===== src/rtl/alu_arbiter_if.sv =====
`default_nettype none
// ============================================================================
// Module   : alu_arbiter_if
// Brief    : Two requester ports plus one result port for the shared ALU arbiter.
// Revision : 1.0
// ============================================================================
interface alu_arbiter_if;
  logic        a_valid;
  logic        a_ready;
  logic [31:0] a_op1;
  logic [31:0] a_op2;
  logic [3:0]  a_alu_op;

  logic        b_valid;
  logic        b_ready;
  logic [31:0] b_op1;
  logic [31:0] b_op2;
  logic [3:0]  b_alu_op;

  logic        out_valid;
  logic        out_ready;
  logic [31:0] out_result;
  logic        out_branch;
  logic        out_id;

  logic [15:0] cnt_a;
  logic [15:0] cnt_b;

  modport slave (
    input  a_valid, a_op1, a_op2, a_alu_op,
    input  b_valid, b_op1, b_op2, b_alu_op,
    input  out_ready,
    output a_ready, b_ready,
    output out_valid, out_result, out_branch, out_id,
    output cnt_a, cnt_b
  );

  modport master (
    output a_valid, a_op1, a_op2, a_alu_op,
    output b_valid, b_op1, b_op2, b_alu_op,
    output out_ready,
    input  a_ready, b_ready,
    input  out_valid, out_result, out_branch, out_id,
    input  cnt_a, cnt_b
  );
endinterface
`default_nettype wire


===== src/rtl/alu_arbiter.sv =====
`default_nettype none
// ============================================================================
// Module   : alu_arbiter
// Brief    : Round-robin sharing of one combinational ALU between two
//            requesters, with a single registered result slot and per-
//            requester completion counters.
// Revision : 1.0
// ============================================================================
module alu_arbiter (
  input  wire logic     clk,
  input  wire logic     rst,
  alu_arbiter_if.slave  bus
);

  typedef enum logic {
    GNT_A = 1'b0,
    GNT_B = 1'b1
  } grant_t;

  localparam logic [3:0] c_op_add = 4'd0;
  localparam logic [3:0] c_op_sub = 4'd1;
  localparam logic [3:0] c_op_and = 4'd2;
  localparam logic [3:0] c_op_or  = 4'd3;
  localparam logic [3:0] c_op_xor = 4'd4;
  localparam logic [3:0] c_op_gt  = 4'd5;
  localparam logic [3:0] c_op_lt  = 4'd6;
  localparam logic [3:0] c_op_srl = 4'd7;
  localparam logic [3:0] c_op_sll = 4'd8;

  grant_t      r_last_grant;
  logic        r_out_valid;
  logic [31:0] r_out_result;
  logic        r_out_branch;
  logic        r_out_id;
  logic [15:0] r_cnt_a;
  logic [15:0] r_cnt_b;

  logic        w_can_accept;
  logic        w_grant_a;
  logic        w_grant_b;
  logic        w_grant_any;
  logic        w_drain;
  logic [31:0] w_sel_op1;
  logic [31:0] w_sel_op2;
  logic [3:0]  w_sel_op;
  logic [31:0] w_alu_result;
  logic        w_alu_branch;

  // Grants are held off while reset is asserted even though the slot is empty.
  assign w_can_accept = !rst && (!r_out_valid || bus.out_ready);
  assign w_drain      = r_out_valid && bus.out_ready;

  always_comb begin
    w_grant_a = 1'b0;
    w_grant_b = 1'b0;
    if (w_can_accept) begin
      if (bus.a_valid && bus.b_valid) begin
        if (r_last_grant == GNT_B) begin
          w_grant_a = 1'b1;
        end else begin
          w_grant_b = 1'b1;
        end
      end else if (bus.a_valid) begin
        w_grant_a = 1'b1;
      end else if (bus.b_valid) begin
        w_grant_b = 1'b1;
      end
    end
  end

  assign w_grant_any = w_grant_a || w_grant_b;

  assign w_sel_op1 = w_grant_b ? bus.b_op1    : bus.a_op1;
  assign w_sel_op2 = w_grant_b ? bus.b_op2    : bus.a_op2;
  assign w_sel_op  = w_grant_b ? bus.b_alu_op : bus.a_alu_op;

  always_comb begin
    w_alu_result = 32'd0;
    w_alu_branch = 1'b0;
    case (w_sel_op)
      c_op_add: w_alu_result = w_sel_op1 + w_sel_op2;
      c_op_sub: w_alu_result = w_sel_op1 - w_sel_op2;
      c_op_and: w_alu_result = w_sel_op1 & w_sel_op2;
      c_op_or:  w_alu_result = w_sel_op1 | w_sel_op2;
      c_op_xor: w_alu_result = w_sel_op1 ^ w_sel_op2;
      c_op_gt: begin
        w_alu_branch = (w_sel_op1 > w_sel_op2);
        w_alu_result = {31'd0, w_alu_branch};
      end
      c_op_lt: begin
        w_alu_branch = (w_sel_op1 < w_sel_op2);
        w_alu_result = {31'd0, w_alu_branch};
      end
      // Whole op2 is the shift amount; anything past 31 empties the word.
      c_op_srl: w_alu_result = (w_sel_op2 > 32'd31) ? 32'd0 : (w_sel_op1 >> w_sel_op2[4:0]);
      c_op_sll: w_alu_result = (w_sel_op2 > 32'd31) ? 32'd0 : (w_sel_op1 << w_sel_op2[4:0]);
      default: begin
        w_alu_result = 32'd0;
        w_alu_branch = 1'b0;
      end
    endcase
  end

  always_ff @(posedge clk or posedge rst) begin
    if (rst) begin
      r_last_grant <= GNT_B;
      r_out_valid  <= 1'b0;
      r_out_result <= 32'd0;
      r_out_branch <= 1'b0;
      r_out_id     <= 1'b0;
    end else if (w_grant_any) begin
      r_last_grant <= w_grant_b ? GNT_B : GNT_A;
      r_out_valid  <= 1'b1;
      r_out_result <= w_alu_result;
      r_out_branch <= w_alu_branch;
      r_out_id     <= w_grant_b;
    end else if (w_drain) begin
      r_out_valid  <= 1'b0;
    end
  end

  // Counters track results handed to the consumer, not grants.
  always_ff @(posedge clk or posedge rst) begin
    if (rst) begin
      r_cnt_a <= 16'd0;
      r_cnt_b <= 16'd0;
    end else if (w_drain) begin
      if (r_out_id) begin
        r_cnt_b <= r_cnt_b + 16'd1;
      end else begin
        r_cnt_a <= r_cnt_a + 16'd1;
      end
    end
  end

  assign bus.a_ready    = w_grant_a;
  assign bus.b_ready    = w_grant_b;
  assign bus.out_valid  = r_out_valid;
  assign bus.out_result = r_out_result;
  assign bus.out_branch = r_out_branch;
  assign bus.out_id     = r_out_id;
  assign bus.cnt_a      = r_cnt_a;
  assign bus.cnt_b      = r_cnt_b;

endmodule
`default_nettype wire

===== src/flat_wrapper.sv =====
// flat-port wrapper written by rule: the top's interface ports become plain ports
module alu_arbiter_flat 
  (clk, rst, bus_a_valid, bus_a_op1, bus_a_op2, bus_a_alu_op, bus_b_valid, bus_b_op1, bus_b_op2, bus_b_alu_op, bus_out_ready, bus_a_ready, bus_b_ready, bus_out_valid, bus_out_result, bus_out_branch, bus_out_id, bus_cnt_a, bus_cnt_b);
  alu_arbiter_if bus_i ();
  input  wire logic clk;
  input  wire logic rst;
  input wire logic [$bits(bus_i.a_valid)-1:0] bus_a_valid;
  input wire logic [$bits(bus_i.a_op1)-1:0] bus_a_op1;
  input wire logic [$bits(bus_i.a_op2)-1:0] bus_a_op2;
  input wire logic [$bits(bus_i.a_alu_op)-1:0] bus_a_alu_op;
  input wire logic [$bits(bus_i.b_valid)-1:0] bus_b_valid;
  input wire logic [$bits(bus_i.b_op1)-1:0] bus_b_op1;
  input wire logic [$bits(bus_i.b_op2)-1:0] bus_b_op2;
  input wire logic [$bits(bus_i.b_alu_op)-1:0] bus_b_alu_op;
  input wire logic [$bits(bus_i.out_ready)-1:0] bus_out_ready;
  output wire logic [$bits(bus_i.a_ready)-1:0] bus_a_ready;
  output wire logic [$bits(bus_i.b_ready)-1:0] bus_b_ready;
  output wire logic [$bits(bus_i.out_valid)-1:0] bus_out_valid;
  output wire logic [$bits(bus_i.out_result)-1:0] bus_out_result;
  output wire logic [$bits(bus_i.out_branch)-1:0] bus_out_branch;
  output wire logic [$bits(bus_i.out_id)-1:0] bus_out_id;
  output wire logic [$bits(bus_i.cnt_a)-1:0] bus_cnt_a;
  output wire logic [$bits(bus_i.cnt_b)-1:0] bus_cnt_b;
  assign bus_i.a_valid = bus_a_valid;
  assign bus_i.a_op1 = bus_a_op1;
  assign bus_i.a_op2 = bus_a_op2;
  assign bus_i.a_alu_op = bus_a_alu_op;
  assign bus_i.b_valid = bus_b_valid;
  assign bus_i.b_op1 = bus_b_op1;
  assign bus_i.b_op2 = bus_b_op2;
  assign bus_i.b_alu_op = bus_b_alu_op;
  assign bus_i.out_ready = bus_out_ready;
  assign bus_a_ready = bus_i.a_ready;
  assign bus_b_ready = bus_i.b_ready;
  assign bus_out_valid = bus_i.out_valid;
  assign bus_out_result = bus_i.out_result;
  assign bus_out_branch = bus_i.out_branch;
  assign bus_out_id = bus_i.out_id;
  assign bus_cnt_a = bus_i.cnt_a;
  assign bus_cnt_b = bus_i.cnt_b;
  alu_arbiter u_core (.clk(clk), .rst(rst), .bus(bus_i));
endmodule

===== config.mk =====
export PLATFORM = asap7
export DESIGN_NAME = alu_arbiter_flat
export DESIGN_NICKNAME = d
export VERILOG_FILES = /design/src/rtl/alu_arbiter_if.sv /design/src/rtl/alu_arbiter.sv /design/src/flat_wrapper.sv
export SDC_FILE = /design/constraint.sdc
export NUM_CORES = 1
export LEC_CHECK = 0
export BUFFER_PORTS_ARGS = -buffer_cell BUFx2_ASAP7_75t_R
export CORE_MARGIN = 2
export CORE_UTILIZATION = 50
export CORNER = TC
export DETAILED_ROUTE_END_ITERATION = 10
export GPL_ROUTABILITY_DRIVEN = 0
export PLACE_DENSITY = 0.74
export SYNTH_ARGS = -nofsm -noshare
export SYNTH_HDL_FRONTEND = slang
export SYNTH_SLANG_ARGS = --single-unit
export TNS_END_PERCENT = 5

===== constraint.sdc =====
# times in ps, capacitances in fF
create_clock -name clk -period 1055 [get_ports clk]
set_input_delay 158.25 -clock clk [delete_from_list [all_inputs] [get_ports clk]]
set_output_delay 158.25 -clock clk [all_outputs]
set_load 1 [all_outputs]

### Yosys cells after proc, flatten, opt, wreduce, memory -nomap -nowiden

Cells that the tools add are included.

* register bits after elaboration: 68
* output and inout bits: 69
* bits of input ports: 141

* bitwise logic cells: 4
* add/subtract/negate cells: 4
* shifts and indexed selects: 2
* reductions and logical operators: 11
* equality and inequality tests: 8
* multiplexer cells: 19
* order comparisons: 3

Operators by type and width (count)
* $pmux 32 s9: 1
* $mux 32: 4
* $add 16x1->16 const B: 2
* $add 32x32->32: 1
* $and 32x32->32: 1
* $gt 32x32->1: 1
* $gt 32x5->1 const B: 1
* $lt 32x32->1: 1
* $or 32x32->32: 1
* $shl 32x5->32: 1
* $shr 32x5->32: 1
* $sub 32x32->32: 1
* $xor 32x32->32: 1
* $eq 4x3->1 const B: 4
* $mux 1: 12
* $eq 4x2->1 const B: 2
* $eq 4x1->1 const B: 1
* $eq 4x4->1 const B: 1
* $logic_not 4->1: 1
* $mux 4: 1
* $reduce_and 2->1: 2
* $logic_and 1x1->1: 3
* $logic_not 1->1: 2
* $logic_or 1x1->1: 2
* 3 further kinds: 3

### Depth between registers and ports, before layout

Gate-level depths: netlist of the first run.

* depth after elaboration: 8
* gate-level depth with buffers: 20

### Worst setup path after synthesis of the first run

OpenSTA, ideal clock, no wires.

* path type: input to register
* start point: in bus_a_valid
* end point: reg u_core.r_out_result[18] (netlist: u_core.bus.out_result[18])
* arrival: 686.0 ps
* slack: 360.6 ps
* stages: 19
* library setup time: 8.4 ps
* cells stage by stage: INVx2 OA21x2 BUFx6f BUFx2 AO21x1 NAND2x1 BUFx2 BUFx2 NAND2x1 FAx1 OA211x2 AO22x1 AO21x1 AO31x2 AOI21x1 OA21x2 XNOR2x2 AO32x1 OA33x2

* word-level cells in the longest chain between the ends: 7
* elaborated cells on any way between the ends: 31
* classes of those cells: add/sub: 2; order compare: 1; eq/ne: 8; shift: 2; mux: 12; bitwise: 3; reduce/logical: 3

RTL lines
* start: declaration: RTL line flat_wrapper.sv:7 `input wire logic [$bits(bus_i.a_valid)-1:0] bus_a_valid;`
* $mux 1 or $logic_and 1x1->1 (tied branches): RTL line alu_arbiter.sv:63, alu_arbiter.sv:57
* $mux 1: RTL line alu_arbiter.sv:57 `if (bus.a_valid && bus.b_valid) begin`
* $mux 1: RTL line alu_arbiter.sv:56 `if (w_can_accept) begin`
* $mux 32 (on tied branches): RTL line alu_arbiter.sv:74, alu_arbiter.sv:73
* $gt 32x5->1 (tied with other cells): RTL line alu_arbiter.sv:95, alu_arbiter.sv:96
* $mux 32 (on tied branches): RTL line alu_arbiter.sv:96, alu_arbiter.sv:95
* $pmux 32 s9: RTL line alu_arbiter.sv:80 `case (w_sel_op)`
* end signal: assignment: RTL line alu_arbiter.sv:114 `r_out_result <= w_alu_result;`
* end: declaration: RTL line alu_arbiter.sv:32 `logic [31:0] r_out_result;`

Parallel ways exist; a longest one is shown, timed or not.
A chain may end at the register's enable or synchronous reset.

### Final worst setup path of the first run

* start point: in bus_a_valid
* end point: reg u_core.r_out_result[30] (netlist: u_core.bus.out_result[30])

Same word-level chain as after synthesis.

==> summary.txt, run 1 <==
Layout cell share with drive strength beyond 1: 0.4139
Largest family of logic cells by synthesized area: compound AO/OA/AOI/OAI gates
CP Buf/Inv Count: 4
Register area share after synthesis: 0.1094
Routed vias/inst: 9.869
IO Port Bufs: 209
Global route total overflow: 0
Postcts setup bufs: 0
Count leader, synth: AO21x1
Leakage power: 195.2 nW
Register area: 25.78 um^2
Multi-input logic area: 190.2 um^2
RSZ-0062 raised after global routing: false
Fill cells: 2488
Crit share post-route: 0.7695
DR vias: 24070
Setup TNS: 0 ps
Detail Route Antenna Nets: 0
VDD IR max: 0.001936 V
Crit-path leading delay family: compound AO/OA/AOI/OAI gates
Final Util: 0.5414
Critical path data required time: 1105 ps
Maximum fanout along the worst path: 103
Clock tree buffer depth: 2
Arrival @ worst endpoint: 862 ps
Final wirelength: 8.875 mm
Dominant cells by area after synthesis: DFFASRHQNx1 (11%), AO21x1 (9.3%), OA21x2 (6.6%)
Clock sinks: 68
Most instantiated cells after synthesis: AO21x1 (250), INVx1 (158), OA21x2 (153)
M2 WL: 2.465 mm
All-Layer GR Usage: 0.1503
Clock-pin slew on the worst setup and hold paths: 16 ps
Ports: 210
Starting Density: 0.5101
Yosys reg bits: 68
Synth warn: 1
Outcome: complete, no violations
Clk Latency, worst-skew pair: 55 ps
Cells along the critical path: BUFx2 -> INVx2 -> OAI21x1 -> BUFx10 -> OR3x1 -> AND2x2 -> NOR2x1 -> FAx1 -> INVx1 -> AO32x1 -> AOI22x1 -> AOI22x1 -> OA211x2 -> OA221x2 -> OA211x2 -> XNOR2x1 -> AO221x1 -> OA33x2
First-pass GRT wire length: 12.46 mm
Async SR Flop Fraction: 1.000
Final worst setup slack: 243.2 ps
Synthesis-to-layout area growth: 6.133%
WL M3: 3.917 mm
Min Tclk post-route: 811.8 ps
Die Y: 25.71 um
CTS root buffer: BUFx8
1st-iter DRT viols: 923
Crit start category: input port
Antenna Cells: 0
Pwr per Cell Area: 2674 mW/mm^2
Synth Instances: 2128
WS Path Type: input port to flop
Vias in the first global route: 20040
CP max stage cell: AND2x2
Post-Syn Area: 235.6 um^2
Largest net degree at the start of global routing: 104
Crit-path max cell delay: 78 ps
Cts repair resizes: 0
DR WL M4: 1.966 mm
Hold_buf cts: 0
Pre-CTS setup slack: 253.9 ps
CTS tree: built
CP Capture Type: flop
Residual DRC: 0
Worst slew pin tran: 299.0 ps
Setup Skew: 3.205 ps
Max-cap violations: 0
Setup violations, final: 0
Die Area: 660.9 um^2
Hpwl dp: 7.126 mm
Core area: 461.9 um^2
Post-synth cell types: 50
Type of the worst min-delay path: flop to flop
XOR/XNOR Fraction of Synth Area: 0.06968
Fmax: 1232 MHz
CTS Buf Count: 9
WL per Instance: 3.639 um
Layout net count: 2420
Post-synthesis adder-cell area fraction: 0.02568
Max H-tree Level: 3
Simple-gate share of the synthesized area: 0.2790
# rows: 79
DRT Pass-1 Iters: 5
Compound-cell area share of the yosys netlist: 0.4327
Final Hold Fails: 0
Final Max Tran Viols: 0
Main synth FF type: DFFASRHQNx1
Top cell type's share of synthesized area: 0.1094
Avg Inst Size Synth: 0.1107 um^2
Largest area contributor in the netlist: DFFASRHQNx1
Width of the die: 25.71 um
Worst slew margin: 0.06575
==> layout make-up <==
cell class,instances,share of cell area
repair buffers,228,0.06851
clock inverters,3,0.0009329
well taps,158,0.01843
inverters,161,0.02845
clock buffers,12,0.008222
flip-flops and latches,68,0.1031
tie cells,68,0.01190
multi-input cells,1741,0.7605
==> layout by cell type, fill, tap and decap left out, types with 31 or more instances in the layout <==
cell and count:
OR3x1 98, AO21x1 250, AOI21x1 58, OR2x2 74, DFFASRHQNx1 68, OA21x2 153
TIEHIx1 68, AND3x1 151, AND2x2 140, BUFx2 210, OAI21x1 65, AO22x1 31
MAJx2 43, NOR2x1 43, NAND2x1 89, AO221x1 47, OA211x2 109, XOR2x2 40
AND4x1 34, OR4x1 54, INVx1 156, XNOR2x2 58
==> registers in the layout, indices dropped and copies added, names as in the netlist <==
register	count
u_core.r_last_grant	1
u_core.bus.out_result	32
u_core.bus.out_valid	1
u_core.bus.out_id	1
u_core.bus.out_branch	1
u_core.bus.cnt_a	16
u_core.bus.cnt_b	16
==> metrics by stage <==
stage | area, um^2 | hold slack, ps | total power [mW] | cells
finish | 250.0 | 57.46 | 0.6686 | 2439
global placement | 247.8 | 57.52 | 0.5853 | 2424
detailed placement | 247.8 | 58.34 | 0.5895 | 2424
global route | 250.0 | 60.05 | 0.6839 | 2439
floorplan | 238.5 | 54.88 | 0.4942 | 2195
CTS | 250.0 | 58.05 | 0.6575 | 2439
==> power breakdown <==
group          switching, mW  internal (mW)  leakage (nW)  total, mW
logic                  0.275          0.216           180      0.490
clock network         0.0292         0.0389          3.09     0.0681
registers             0.0126         0.0975          12.1      0.110
==> cell families after synthesis <==
family | count (synthesis)
simple gates | 717
flops | 68
compound gates | 877
buf+inv | 318
xor+xnor | 102
fa+ha+maj | 45
other cells | 1
==> worst paths after layout <==
check / cells past startpoint / end / slack, ps / start
max: 18 / u_core.bus.out_result[30]$_DFFE_PP0P_ / 243 / bus_a_valid
max reg2reg: 16 / u_core.bus.out_result[30]$_DFFE_PP0P_ / 277 / u_core.r_last_grant$_DFFE_PP1P_
min reg2reg: 1 / u_core.bus.out_result[25]$_DFFE_PP0P_ / 57 / u_core.bus.out_result[25]$_DFFE_PP0P_
max in group asynchronous: 3 / u_core.r_last_grant$_DFFE_PP1P_ / 810 / rst
min: 1 / u_core.bus.out_result[25]$_DFFE_PP0P_ / 57 / u_core.bus.out_result[25]$_DFFE_PP0P_
min in group asynchronous: 3 / u_core.bus.out_result[19]$_DFFE_PP0P_ / 157 / rst
==> layer usage <==
layer | GRT usage | part of all wire | vias up
M7 | 0.001006 | 0.00079 | -
M6 | 0.001810 | 0.0029 | 4
M5 | 0.04820 | 0.056 | 21
M4 | 0.08940 | 0.22 | 439
M3 | 0.2846 | 0.44 | 2983
M2 | 0.3146 | 0.28 | 12440
M1 | - | - | 8184
==> worst reg2reg max path, stage delays in order (launching register included) <==
cell and delay, ps:
DFFASRHQNx1 83, OAI21x1 28, BUFx10 35, OR3x1 144, AND2x2 78, NOR2x1 50
FAx1 41, INVx1 24, AO32x1 36, AOI22x1 35, AOI22x1 17, OA211x2 38
OA221x2 42, OA211x2 38, XNOR2x1 21, AO221x1 29, OA33x2 37
(Power assumes the default switching activity.)
==> run 2: changes to the inputs <==
--- a/config.mk
+++ b/config.mk
@@ -11,7 +11,7 @@
 export CORNER = TC
 export DETAILED_ROUTE_END_ITERATION = 10
 export GPL_ROUTABILITY_DRIVEN = 0
-export PLACE_DENSITY = 0.74
+export PLACE_DENSITY = 0.76
 export SYNTH_ARGS = -nofsm -noshare
 export SYNTH_HDL_FRONTEND = slang
 export SYNTH_SLANG_ARGS = --single-unit
==> constraint.sdc (replaced) <==
# times in ps, capacitances in fF
create_clock -name clk -period 710 [get_ports clk]
set_input_delay 106.5 -clock clk [delete_from_list [all_inputs] [get_ports clk]]
set_output_delay 106.5 -clock clk [all_outputs]
set_load 1 [all_outputs]
==> summary.txt, run 2 (synthesized netlist as in run 1, its figures left out) <==
Die Y: 25.71 um (unchanged)
Arrival @ worst endpoint: 680 ps (-182 ps)
Maximum fanout along the worst path: 36 (-65%)
Outcome: complete, no violations
Ports: 210 (unchanged)
Die Area: 660.9 um^2 (unchanged)
Setup TNS: 0 ps (unchanged)
Residual DRC: 0 (unchanged)
All-Layer GR Usage: 0.1491 (-0.001197)
Synthesis-to-layout area growth: 7.445%
Final Util: 0.5481 (+0.006692)
Core area: 461.9 um^2 (unchanged)
Largest net degree at the start of global routing: 70 (-33%)
CTS tree: built
Worst slew margin: 0.2135 (+0.1477)
1st-iter DRT viols: 889 (-3.7%)
Finished Layout Cells: 2471 (+1.3%)
Max-cap violations: 0 (unchanged)
Setup Skew: 3.090 ps (-0.1151 ps)
# rows: 79 (unchanged)
Final wirelength: 8.824 mm (-0.57%)
Critical path data required time: 747 ps (-358 ps)
Post-route cell area: 253.1 um^2 (+1.2%)
WL M3: 3.892 mm (-0.64%)
Tot Pwr: 0.9925 mW (+48%)
RSZ-0062 raised after global routing: false
Switching Share: 0.4775 (+0.004165)
Dpl cell area: 250.9 um^2 (+1.3%)
M2 Track Usage GR: 0.3156 (+0.0009721)
Clock tree buffer depth: 2 (unchanged)
Final Hold Fails: 0 (unchanged)
Clk Latency, worst-skew pair: 54 ps (about the same)
Hold_buf cts: 0 (unchanged)
Setup violations, final: 0 (unchanged)
VDD IR max: 0.002729 V (+41%)
CP Capture Type: flop
M3 Use GR: 0.2812 (-0.003471)
Gr busiest metal: M2
Starting Density: 0.5101 (unchanged)
WL per Instance: 3.571 um (-1.9%)
Cts repair resizes: 0 (unchanged)
Width of the die: 25.71 um (unchanged)
WHS: 57.22 ps (-0.2482 ps)
M2 WL: 2.468 mm (+0.12%)
Type of the worst min-delay path: flop to flop
Final worst setup slack: 67.11 ps (-176.1 ps)
Vias in the first global route: 19980 (-0.29%)
Crit start category: flop
Fmax: 1555 MHz
WS Path Type: flop to flop
Largest register FFs: 32 (unchanged)
DR WL M4: 1.934 mm (-1.6%)
Detail Route Antenna Nets: 0 (unchanged)
Clock-pin slew on the worst setup and hold paths: 17 ps (about the same)
Logic pwr share: 0.738 (+0.005)
Max H-tree Level: 3 (unchanged)
Layout cell share with drive strength beyond 1: 0.4220 (+0.008109)
CTS root buffer: BUFx8
Worst slew pin tran: 251.7 ps (-47.27 ps)
First-pass GRT wire length: 12.38 mm (-0.65%)
DR vias: 24220 (+0.61%)
IO Port Bufs: 209 (unchanged)
Clock power share: 0.097 (-0.005)
Placed cells: 2455 (+1.3%)
M4 Use GR: 0.08669 (-0.002704)
Layout net count: 2451 (+1.3%)
Fill cells: 2466 (-0.88%)
Clock sinks: 68 (unchanged)
DRT Pass-1 Iters: 4 (-1)
Crit share post-route: 0.9055
Pwr per Cell Area: 3921 mW/mm^2 (+47%)
Sequential power share: 0.164 (about the same)
Leading cell types in the layout, fill and taps excluded: AO21x1 (250), BUFx2 (209), INVx1 (156), OA21x2 (153), AND3x1 (151)
Commonest non-fill, non-tap cell in the layout: AO21x1
Sw Pwr: 0.4739 mW (+50%)
Antenna Cells: 0 (unchanged)
Pre-CTS setup slack: 43.26 ps (-210.6 ps)
Hpwl dp: 7.235 mm (+1.5%)
Routed vias/inst: 9.800 (-0.70%)
Global route total overflow: 0 (unchanged)
CTS Buf Count: 9 (unchanged)
Postcts setup bufs: 0 (unchanged)
Leakage power: 200.1 nW (+2.6%)
Min Tclk post-route: 642.9 ps
Final Max Tran Viols: 0 (unchanged)
Internal Power: 0.5184 mW (+47%)
run 2: cell count changes in the layout (fill, tap and decap cells not counted):
cell | before | now
BUFx3 | 16 | 39
INVx5 | 0 | 2
INVx6 | 0 | 1
BUFx6f | 2 | 10
BUFx2 | 210 | 209
BUFx10 | 3 | 1
INVx3 | 2 | 3
run 2: worst paths after layout:
kind / endpoint / startpoint / cells after the start / slack, ps
setup / recovery: u_core.bus.out_result[17]$_DFFE_PP0P_ / u_core.r_last_grant$_DFFE_PP1P_ / 12 / 67
hold / removal: u_core.bus.out_branch$_DFFE_PP0P_ / u_core.bus.out_branch$_DFFE_PP0P_ / 1 / 57
setup reg to reg: u_core.bus.out_result[17]$_DFFE_PP0P_ / u_core.r_last_grant$_DFFE_PP1P_ / 12 / 67
hold reg to reg: u_core.bus.out_branch$_DFFE_PP0P_ / u_core.bus.out_branch$_DFFE_PP0P_ / 1 / 57
max in group asynchronous: u_core.r_last_grant$_DFFE_PP1P_ / rst / 3 / 522
min in group asynchronous: u_core.bus.out_result[13]$_DFFE_PP0P_ / rst / 3 / 105
run 2: critical path, stage by stage, from the launching register on:
cell and delay (ps):
DFFASRHQNx1 83, OA21x2 56, NAND2x2 30, BUFx3 55, INVx2 63, OR3x1 46, NAND2x1 36, NAND2x1 22
NAND2x1 88, BUFx3 52, AO21x1 22, AO21x1 20, OA31x2 29
run 2: final cells by class:
class | instances | area [um^2] | area share
Tap cell | 158 | 4.607 | 0.01820
Sequential cell | 68 | 25.78 | 0.1018
Clock buffer | 9 | 1.575 | 0.006220
Tie cell | 68 | 2.974 | 0.01175
Inverter | 161 | 7.115 | 0.02811
Clock inverter | 7 | 0.6269 | 0.002477
Timing Repair Buffer | 259 | 20.31 | 0.08023
Multi-Input combinational cell | 1741 | 190.2 | 0.7512
run 2: power by group through the flow:
stage,clock network [mW],registers (mW),logic (mW)
global placement,0,0.165,0.711
detailed placement,0,0.166,0.716
global route,0.101,0.165,0.750
CTS,0.0974,0.163,0.717
finish,0.0966,0.163,0.733
floorplan,0,0.163,0.571
run 2: metal layers:
metal | up-vias | share of wire
M1 | 8243 | -
M2 | 12340 | 0.28
M3 | 3149 | 0.44
M4 | 435 | 0.22
M5 | 42 | 0.054
M6 | 6 | 0.0042
M7 | - | 0.0014
==> run 3: changes to the inputs <==
--- a/config.mk
+++ b/config.mk
@@ -5,6 +5,7 @@
 export SDC_FILE = /design/constraint.sdc
 export NUM_CORES = 1
 export LEC_CHECK = 0
+export ABC_AREA = 1
 export BUFFER_PORTS_ARGS = -buffer_cell BUFx2_ASAP7_75t_R
 export CORE_MARGIN = 2
 export CORE_UTILIZATION = 50
==> summary.txt, run 3 <==
Worst reg2reg startpoint: u_core.bus.out_valid$_DFFE_PP0P_
Leading cell types in the layout, fill and taps excluded: OAI21x1 (481), AOI21x1 (314), INVx1 (301), NAND2x1 (275), NOR2x1 (251)
Largest net degree at the start of global routing: 69 (-1.4%)
Vias in the first global route: 19330 (-3.3%)
WL per Instance: 2.850 um (-20%)
Dominant cells by area after synthesis: OAI21x1 (23%), AOI21x1 (15%), DFFASRHQNx1 (11%)
Worst slew pin tran: 227.8 ps (-23.93 ps)
Placed cells: 2670 (+8.8%)
Worst slew margin: 0.2883 (+0.07479)
Synth warn: 1 (unchanged)
Setup Skew: 4.199 ps (+1.109 ps)
Setup TNS: 0 ps (unchanged)
Hold_buf cts: 0 (unchanged)
Pwr per Cell Area: 3980 mW/mm^2 (+1.5%)
Antenna Cells: 0 (unchanged)
Clk Latency, worst-skew pair: 56 ps (+2 ps)
Cts repair resizes: 0 (unchanged)
R2R Path End: u_core.bus.out_result[9]$_DFFE_PP0P_
Worst Hold Depth: 1 (unchanged)
Main synth FF type: DFFASRHQNx1
Core area: 480.7 um^2 (+4.1%)
Commonest non-fill, non-tap cell in the layout: OAI21x1
Detail Route Antenna Nets: 0 (unchanged)
Pre-CTS setup slack: 38.64 ps (-4.619 ps)
Fmax: 1550 MHz (-0.33%)
Hpwl dp: 6.512 mm (-10%)
CTS tree: built
Largest register FFs: 32 (unchanged)
Min Tclk post-route: 645.0 ps (+2.116 ps)
Starting Density: 0.5064 (-0.003670)
HP Start: u_core.bus.cnt_a[10]$_DFFE_PP0P_
Cells along the critical path: INVx3 -> AOI21x1 -> NAND2x2 -> BUFx10 -> OAI21x1 -> BUFx3 -> NOR2x1 -> OAI21x1 -> INVx1 -> OA21x2 -> OA21x2 -> OAI21x1 -> AOI21x1 -> NOR3x1 -> AOI21x1
Max-cap violations: 0 (unchanged)
Reg2reg path depth: 15 (+3)
Type of the worst min-delay path: flop to flop
Crit start category: flop
Final Util: 0.5498 (+0.001763)
CTS Buf Count: 9 (unchanged)
Max H-tree Level: 3 (unchanged)
Async SR Flop Fraction: 1.000 (unchanged)
Final Hold Fails: 0 (unchanged)
Post-Syn Area: 243.4 um^2 (+3.3%)
CP max stage cell: BUFx3
Synth Instances: 2296 (+7.9%)
Layout cell share with drive strength beyond 1: 0.2128 (-0.2091)
Width of the die: 26.06 um (+1.4%)
Die Y: 26.06 um (+1.4%)
CP Capture Type: flop
Post-synth cell types: 38 (-24%)
RSZ-0062 raised after global routing: false
Arrival @ worst endpoint: 695 ps (+15 ps)
Final worst setup slack: 65.00 ps (-2.116 ps)
Outcome: complete, no violations
Maximum fanout along the worst path: 41 (+14%)
Critical path data required time: 760 ps (+13 ps)
Dpl cell area: 262.2 um^2 (+4.5%)
Post-route cell area: 264.3 um^2 (+4.4%)
Finished Layout Cells: 2685 (+8.7%)
Crit-path max cell delay: 78 ps (-11 ps)
Global route total overflow: 0 (unchanged)
Leakage power: 191.6 nW (-4.3%)
Die Area: 679.3 um^2 (+2.8%)
Final Max Tran Viols: 0 (unchanged)
DR vias: 22110 (-8.7%)
# rows: 81 (+2.5%)
VDD IR max: 0.002422 V (-11%)
All-Layer GR Usage: 0.1320 (-0.01706)
1st-iter DRT viols: 436 (-51%)
Synthesis-to-layout area growth: 8.571%
Routed vias/inst: 8.233 (-16%)
DRT Pass-1 Iters: 4 (unchanged)
Yosys reg bits: 68 (unchanged)
Register area share after synthesis: 0.1059 (-0.003513)
First-pass GRT wire length: 11.23 mm (-9.3%)
Clock sinks: 68 (unchanged)
IO Port Bufs: 209 (unchanged)
Most instantiated cells after synthesis: OAI21x1 (481), AOI21x1 (314), INVx1 (301)
Layout net count: 2662 (+8.6%)
Ports: 210 (unchanged)
Postcts setup bufs: 0 (unchanged)
Avg Inst Size Synth: 0.1060 um^2 (-4.2%)
Crit share post-route: 0.9085 (+0.002980)
Top cell type's share of synthesized area: 0.2305 (+0.1211)
Clock tree buffer depth: 2 (unchanged)
Count leader, synth: OAI21x1
Final wirelength: 7.652 mm (-13%)
Residual DRC: 0 (unchanged)
Largest area contributor in the netlist: OAI21x1
Setup violations, final: 0 (unchanged)
Clock-pin slew on the worst setup and hold paths: 17 ps (about the same)
WS Path Type: flop to flop
WHS Endpoint: u_core.bus.cnt_a[10]$_DFFE_PP0P_
CTS root buffer: BUFx8
Reg-to-reg slack, setup: 65 ps (-2 ps)
-- run 3: changes by cell type in the layout (fill, tap and decap cells not counted), sizes merged, moves of 44 or more --
cell / change
NOR2: +210
NAND2: +182
AO21: -155
OR2: -62
OAI21: +416
OR4: -54
OA211: -96
OA21: -114
XNOR2: -56
OR3: -83
AO221: -44
INV: +149
AOI21: +256
AND3: -124
-- run 3: final cells by class --
cell class,instances,area [um^2]
fill,2651,216.4
inverter,311,13.79
clock inverter,6,0.4957
tie,68,2.974
tap,162,4.724
clock buffer,9,1.575
multi-input combinational,1818,195.9
sequential,68,25.78
timing repair buffer,243,19.09
-- run 3: worst max-delay path by stage --
stage,cells after the start,endpoint,startpoint
2_1_floorplan,21,u_core.bus.out_result[28]$_DFFE_PP0P_,rst
3_3_place_gp,17,u_core.bus.out_result[0]$_DFFE_PP0P_,bus_out_ready
3_5_place_dp,17,u_core.bus.out_result[0]$_DFFE_PP0P_,bus_out_ready
4_1_cts,16,u_core.bus.out_result[0]$_DFFE_PP0P_,u_core.bus.out_valid$_DFFE_PP0P_
5_1_grt,15,u_core.bus.out_result[9]$_DFFE_PP0P_,u_core.bus.out_valid$_DFFE_PP0P_
6_report,15,u_core.bus.out_result[9]$_DFFE_PP0P_,u_core.bus.out_valid$_DFFE_PP0P_
-- run 3: worst max-delay path, delay by kind of cell (launching register included) --
kind	cells	cell delay, ps
AO/OA/AOI/OAI	8	218
AND/OR/NAND/NOR	3	148
buffers and inverters	4	163
flip-flops	1	71
-- run 3: per-stage QoR --
stage | power (mW) | hold slack [ps]
floorplan | 0.8028 | 56.34
global placement | 0.9381 | 58.91
detailed placement | 0.9465 | 59.86
CTS | 1.043 | 60.72
global route | 1.088 | 63.53
finish | 1.052 | 60.22
-- run 3: cell families (layout without fill, tap and decap cells) --
family | after synthesis | count (layout) | share of synthesized area
AOI/OAI and AO/OA | 979 | 979 | 0.4634
xor gates and xnor gates | 79 | 79 | 0.05205
adders and majority gates | 5 | 5 | 0.003294
buffers and inverters | 409 | 569 | 0.08937
DFF | 68 | 68 | 0.1059
other | 1 | 68 | 0.0001797
and+or+nand+nor | 755 | 755 | 0.2858
-- run 3: metal layers --
| metal | track usage | routed length (um) |
|---|---|---|
| M2 | 0.2833 | 2298 |
| M3 | 0.2632 | 3637 |
| M4 | 0.05755 | 1293 |
| M5 | 0.03991 | 408 |
| M6 | 0 | 6 |
| M7 | 0.001157 | 8 |
-- run 3: where the power goes --
| part | leakage (nW) | switching, mW | internal [mW] |
|---|---|---|---|
| logic | 177 | 0.517 | 0.271 |
| clock network | 2.71 | 0.0494 | 0.0470 |
| registers | 12.0 | 0.0223 | 0.144 |
| total | 192 | 0.589 | 0.463 |
